==> config.mk <==
export PLATFORM = ihp-sg13g2
export DESIGN_NAME = quad_encoder_gen
export DESIGN_NICKNAME = d
export VERILOG_FILES = /design/src/rtl/quad_encoder_gen.sv
export SDC_FILE = /design/constraint.sdc
export NUM_CORES = 1
export LEC_CHECK = 0
export BUFFER_PORTS_ARGS = -buffer_cell sg13g2_buf_4
export CORE_UTILIZATION = 35
export CTS_CLUSTER_DIAMETER = 40
export DETAILED_ROUTE_END_ITERATION = 8
export PLACE_DENSITY = 0.55
export SLEW_MARGIN = 20
export SYNTH_ARGS = -nofsm -noshare
export SYNTH_HDL_FRONTEND = slang
export SYNTH_SLANG_ARGS = --single-unit
==> constraint.sdc <==
create_clock -name clk -period 1.6 [get_ports clk]
set_input_delay 0.32 -clock clk [delete_from_list [all_inputs] [get_ports clk]]
set_output_delay 0.32 -clock clk [all_outputs]
set_load 0.1 [all_outputs]
==> src/rtl/quad_encoder_gen.sv <==
// Quadrature encoder emulator: emits a commanded number of A/B edges at a
// programmable period in either direction and mirrors the resulting position.
module quad_encoder_gen #(
  parameter int          DIV_W    = 16,
  parameter int          STEP_W   = 16,
  parameter logic [15:0] POS_INIT = 16'h8000
) (
  input  logic              clk,
  input  logic              rst,
  input  logic              start,
  input  logic              dir,
  input  logic [STEP_W-1:0] nsteps,
  input  logic [DIV_W-1:0]  period,
  input  logic              abort,
  output logic              encA,
  output logic              encB,
  output logic [15:0]       pos,
  output logic              busy,
  output logic              done
);

  typedef enum logic [1:0] {IDLE, RUN, DONE} state_t;

  state_t            state;
  logic              dir_q;
  logic [DIV_W-1:0]  period_q;
  logic [DIV_W-1:0]  div_cnt;
  logic [STEP_W-1:0] remain;
  logic [DIV_W-1:0]  period_eff;
  logic              edge_due;

  // A zero period would stall the divider forever, so it runs at one edge per clock.
  assign period_eff = (period == '0) ? DIV_W'(1) : period;
  assign edge_due   = (div_cnt == DIV_W'(1));

  // NOTE: every register here uses <= so all state updates see pre-edge values.
  always_ff @(posedge clk) begin
    if (rst) begin
      state    <= IDLE;
      encA     <= 1'b0;
      encB     <= 1'b0;
      pos      <= POS_INIT;
      busy     <= 1'b0;
      done     <= 1'b0;
      dir_q    <= 1'b0;
      period_q <= '0;
      div_cnt  <= '0;
      remain   <= '0;
    end else begin
      case (state)
        IDLE: begin
          done <= 1'b0;
          if (start) begin
            dir_q    <= dir;
            period_q <= period_eff;
            div_cnt  <= period_eff;
            remain   <= nsteps;
            if (nsteps == '0) begin
              state <= DONE;
              done  <= 1'b1;
            end else begin
              state <= RUN;
              busy  <= 1'b1;
            end
          end
        end

        RUN: begin
          if (edge_due) begin
            div_cnt <= period_q;
            remain  <= remain - STEP_W'(1);
            // Forward walks 00->10->11->01, reverse walks the opposite way.
            if (dir_q) begin
              encA <= ~encB;
              encB <= encA;
              pos  <= pos + 16'd1;
            end else begin
              encA <= encB;
              encB <= ~encA;
              pos  <= pos - 16'd1;
            end
          end else begin
            div_cnt <= div_cnt - DIV_W'(1);
          end
          // A due edge is still emitted in the abort cycle.
          if ((edge_due && remain == STEP_W'(1)) || abort) begin
            state <= DONE;
            busy  <= 1'b0;
            done  <= 1'b1;
          end
        end

        DONE: begin
          done  <= 1'b0;
          state <= IDLE;
        end

        default: state <= IDLE;
      endcase
    end
  end

endmodule

Yosys cells after proc, flatten, opt, wreduce, memory -nomap -nowiden
Cells that the tools add are included.
{"block": "classes", "addsub": 4, "bitwise_logic": 2, "eq_ne": 8, "reduce_logical": 14, "n_mux": 22}
{"op": "$mux 16", "n": 6}
{"op": "$pmux 16 s2", "n": 2}
{"op": "$sub 16x1->16 const B", "n": 3}
{"op": "$eq 16x1->1 const B", "n": 2}
{"op": "$logic_not 16->1", "n": 2}
{"op": "$add 16x1->16 const B", "n": 1}
{"op": "$reduce_and 2->1", "n": 5}
{"op": "$mux 1", "n": 8}
{"op": "$ne 2x2->1 const B", "n": 4}
{"op": "$mux 2", "n": 3}
{"op": "$pmux 2 s2", "n": 1}
{"op": "$reduce_and 4->1", "n": 1}
{"op": "$pmux 1 s3", "n": 1}
{"op": "$reduce_and 3->1", "n": 1}
{"op": "$reduce_bool 3->1", "n": 1}
{"op": "$eq 2x1->1 const B", "n": 1}
{"op": "$eq 2x2->1 const B", "n": 1}
{"op": "$logic_not 2->1", "n": 1}
{"op": "$not 1->1", "n": 2}
{"op": "$pmux 1 s2", "n": 1}
{"op": "$reduce_bool 2->1", "n": 1}
{"op": "$logic_and 1x1->1", "n": 1}
{"op": "$logic_or 1x1->1", "n": 1}
{"block": "totals", "regBits": 71}

Longest topological paths before layout
{"block": "logic_depth", "ltp_word": 5, "ltp_mapped": 9, "ltp_nobuf": 5}

Worst setup path after synthesis
Ideal clock, no wire load.
{"block": "synth_path", "path_type": "register -> register", "start": "register pos[4]", "end": "register pos[15]", "slack_ns": 0.037, "required_time_ns": 1.463, "period_less_slack_ns": 1.563, "setup_time_ns": 0.137, "stages_incl_launch_ff": 7, "t_arrival_ns": 1.426, "cell_sequence": "dfrbpq_1 > buf_8 > nand4_1 > nor4_2 > mux2_1 > nand3_1 > nand4_1"}
{"block": "synth_via", "elab_chain_cells": 2}
{"element": "start, declared", "line_no": "17", "text": "output logic [15:0] pos,"}
{"element": "start signal, assigned", "line_no": "76", "text": "pos <= pos + 16'd1;"}
{"element": "start signal, assigned", "line_no": "80", "text": "pos <= pos - 16'd1;"}
{"element": "$sub 16x1->16 or $add 16x1->16 (tied branches)", "line_no": "80, 76"}
{"element": "$mux 16 (*)", "line_no": "73", "text": "if (dir_q) begin"}
Every way passes the cells marked *; elsewhere a longest branch is shown, timed or not.
A chain may end at the register's enable or synchronous reset.

Worst setup path in the final report
{"block": "layout_path", "start": "register div_cnt[0]", "end": "register div_cnt[2]"}
{"block": "layout_via", "elab_chain_cells": 3}
{"element": "start, declared", "line_no": "27", "text": "logic [DIV_W-1:0] div_cnt;"}
{"element": "start signal, assigned", "line_no": "56", "text": "div_cnt <= period_eff;"}
{"element": "start signal, assigned", "line_no": "70", "text": "div_cnt <= period_q;"}
{"element": "start signal, assigned", "line_no": "83", "text": "div_cnt <= div_cnt - DIV_W'(1);"}
{"element": "$sub 16x1->16 or $eq 16x1->1 (tied branches)", "line_no": "83, 34"}
{"element": "$mux 16 (*)", "line_no": "69", "text": "if (edge_due) begin"}
{"element": "$pmux 16 s2 (*)", "line_no": "50", "text": "case (state)"}
Marked as above.

==> results.json <==
{
  "layout.nets": 767,
  "totalPowerFinal_mw": 5.41,
  "synth_cell_types": 39,
  "cts_setup_buffers": 0,
  "switchingPower_mw": 1.11,
  "grt_pass1_vias": 4669,
  "min_period_over_period_pct": 92.5,
  "die_y_um": 192,
  "cts.hold.buffers_added": 0,
  "num_vias": 4483,
  "yosys_warnings": 1,
  "netlist_area_sq_um": 8580,
  "core_area_sq_um": 24200,
  "tap-cell-count": 0,
  "clk_pin_slew_ns": 0.03,
  "fin_crit_ns": 1.48,
  "row_count": 41,
  "setup_tns_ns": 0,
  "cts_tree": "built",
  "final_layout_size_suffix_gt1_share_pct": 13.6,
  "dpl_cell_area_sq_um": 9770,
  "clock_skew_ns": 0.00768,
  "synth-seq-cells": 71,
  "final_util_pct": 43.7,
  "hold_viol": 0,
  "outcome": "finished with violations",
  "routedWlPerCell_um": 25.3,
  "htree_levels": 4,
  "critPathMaxFanout": 7,
  "p_leak_nw": 900,
  "power_frac_seq_pct": 48.1,
  "drc": 0,
  "crit_required_ns": 1.77,
  "dpl.hpwl_mm": 14.9,
  "fmax_mhz": 676,
  "final_max_slew_viol_count": 0,
  "clock-root-buffer": "buf_8",
  "io_pins": 57,
  "synthTopCellsByArea": "dfrbpq_1, a21oi_1, o21ai_1",
  "critical_path_arrival_ns": 1.65,
  "numCtsBuffers": 17,
  "maxCapViolations": 0,
  "post_cts_resized": 0,
  "fillers": 1522,
  "insertion_delay_ns": 0.30,
  "drv_fanout": 1,
  "p_int_mw": 4.30,
  "synth.largest_area_cell": "dfrbpq_1",
  "critPathKind": "reg2reg",
  "synth_common_cells": "dfrbpq_1, a21oi_1, nand2_1",
  "grt_max_degree": 17,
  "synth-seq-area-share_pct": 40.5,
  "ys.flop_type": "dfrbpq_1",
  "p_clk_share_pct": 39.9,
  "io_buffers": 56,
  "final_cells": 737,
  "ir_drop_mv": 6.35,
  "setup_viol": 0,
  "grt_overflow_total": 0,
  "yosys.area.top_type_share_pct": 40.5,
  "dieArea_sq_um": 36700,
  "gp_congestion": 0.540,
  "syn_to_final_growth_pct": 23.1,
  "drtIter0Drc": 227,
  "swShare_pct": 20.6,
  "n_antenna_cell": 0,
  "gr-usage-all-layers_pct": 7.15,
  "startpoint_type": "flop",
  "rsz0062_at_grt": "no",
  "vias_per_cell": 6.08,
  "finalWirelength_mm": 18.6,
  "cts_buffer_depth": 2,
  "grt_pass1_wl_mm": 29.9,
  "avgSynthCellArea_sq_um": 14.9,
  "placed_cells": 711,
  "start_util_pct": 35.5,
  "crit_path_end_kind": "flop",
  "syn_inst": 576,
  "pwr-share-comb_pct": 11.9,
  "die_w_um": 192,
  "design_area_sq_um": 10600,
  "drtAntennaViolNets": 0,
  "cts_sinks": 71,
  "maxSlewHeadroom_pct": 88.2,
  "violations": "max-fanout violations",
  "hold_path_class": "in2reg",
  "first_pass_iters": 4,
  "worstMarginPinSlew_ns": 0.297,
  "cellPowerDensity_nw_per_um2": 512,
  "antenna_found_initial": 0,
  "yosysMostFrequentCell": "dfrbpq_1"
}
## state kept, by name (all words and copies together), names as in the netlist
signal / count
encA: 1
encB: 1
busy: 1
pos: 16
state: 2
remain: 16
dir_q: 1
div_cnt: 16
period_q: 16
done: 1
## area by class of cell
cell class / instances / area [sq um] / share of cell area, %
multi-input cells: 437 / 4430 / 41.9
repair buffers: 116 / 1260 / 11.9
inverters: 16 / 88.9 / 0.841
clock inverters: 9 / 49.0 / 0.464
flip-flops and latches: 71 / 3480 / 32.9
tie cells: 71 / 515 / 4.88
clock buffers: 17 / 749 / 7.09
## kinds of logic after synthesis
| logic type | Yosys count | synth area share (%) |
|---|---|---|
| buffers and inverters | 67 | 7.76 |
| xor gates and xnor gates | 16 | 2.71 |
| other | 1 | 0.0846 |
| AOI/OAI and AO/OA | 153 | 17.7 |
| DFF | 71 | 40.5 |
| and+or+nand+nor | 259 | 29.4 |
| muxes | 9 | 1.90 |
## power by group through the flow
| stage | Clock [mW] | Sequential [mW] | Combinational [mW] |
|---|---|---|---|
| 4_1_cts | 2.20 | 2.60 | 0.641 |
| 3_3_place_gp | 0 | 2.62 | 0.631 |
| 5_1_grt | 2.28 | 2.62 | 0.720 |
| 6_report | 2.16 | 2.60 | 0.646 |
| 2_1_floorplan | 0 | 2.62 | 0.476 |
| 3_5_place_dp | 0 | 2.63 | 0.637 |
## cells in the final DEF, fill, tap and decap left out, drive strengths merged, types with 12 or more instances in the layout
cell type and count:
a21oi 67, o21ai 59, nor3 32, dfrbpq 71
nand4 12, a221oi 18, tiehi 71, nand2 65
nor4 23, nor2 39, inv 25, nand3 20
or3 15, buf 133
## worst max-delay path, cell delays in order (launching register included)
cell,delay (ns)
dfrbpq_1,0.24
nor2b_2,0.16
nand4_1,0.25
buf_1,0.20
nor2_1,0.25
a221oi_1,0.13
a21oi_1,0.11
## worst paths after layout
path	from	to	slack, ns	cells after the start
setup / recovery	div_cnt[0]	div_cnt[2]	0.12	6
hold / removal	period[2]	period_q[2]	0.20	3
setup reg to reg	div_cnt[0]	div_cnt[2]	0.12	6
hold reg to reg	period_q[13]	period_q[13]	0.30	2
## layer usage
layer | wire, um | up-vias | GRT usage [%] | share of wire, %
Metal5 | 0 | - | 0 | 0
Metal4 | 318 | 0 | 0.0975 | 1.7
Metal3 | 8710 | 69 | 12.1 | 47
Metal2 | 9620 | 2048 | 16.9 | 52
Metal1 | - | 2366 | - | -
## metrics by stage
step | setup WS [ns] | hold WS, ns
6_report | 0.121 | 0.200
5_1_grt | 0.0170 | 0.170
4_1_cts | 0.144 | 0.182
3_5_place_dp | 0.159 | 0.292
3_3_place_gp | 0.158 | 0.289
2_1_floorplan | 0.0373 | 0.274
(Power assumes the default switching activity.)
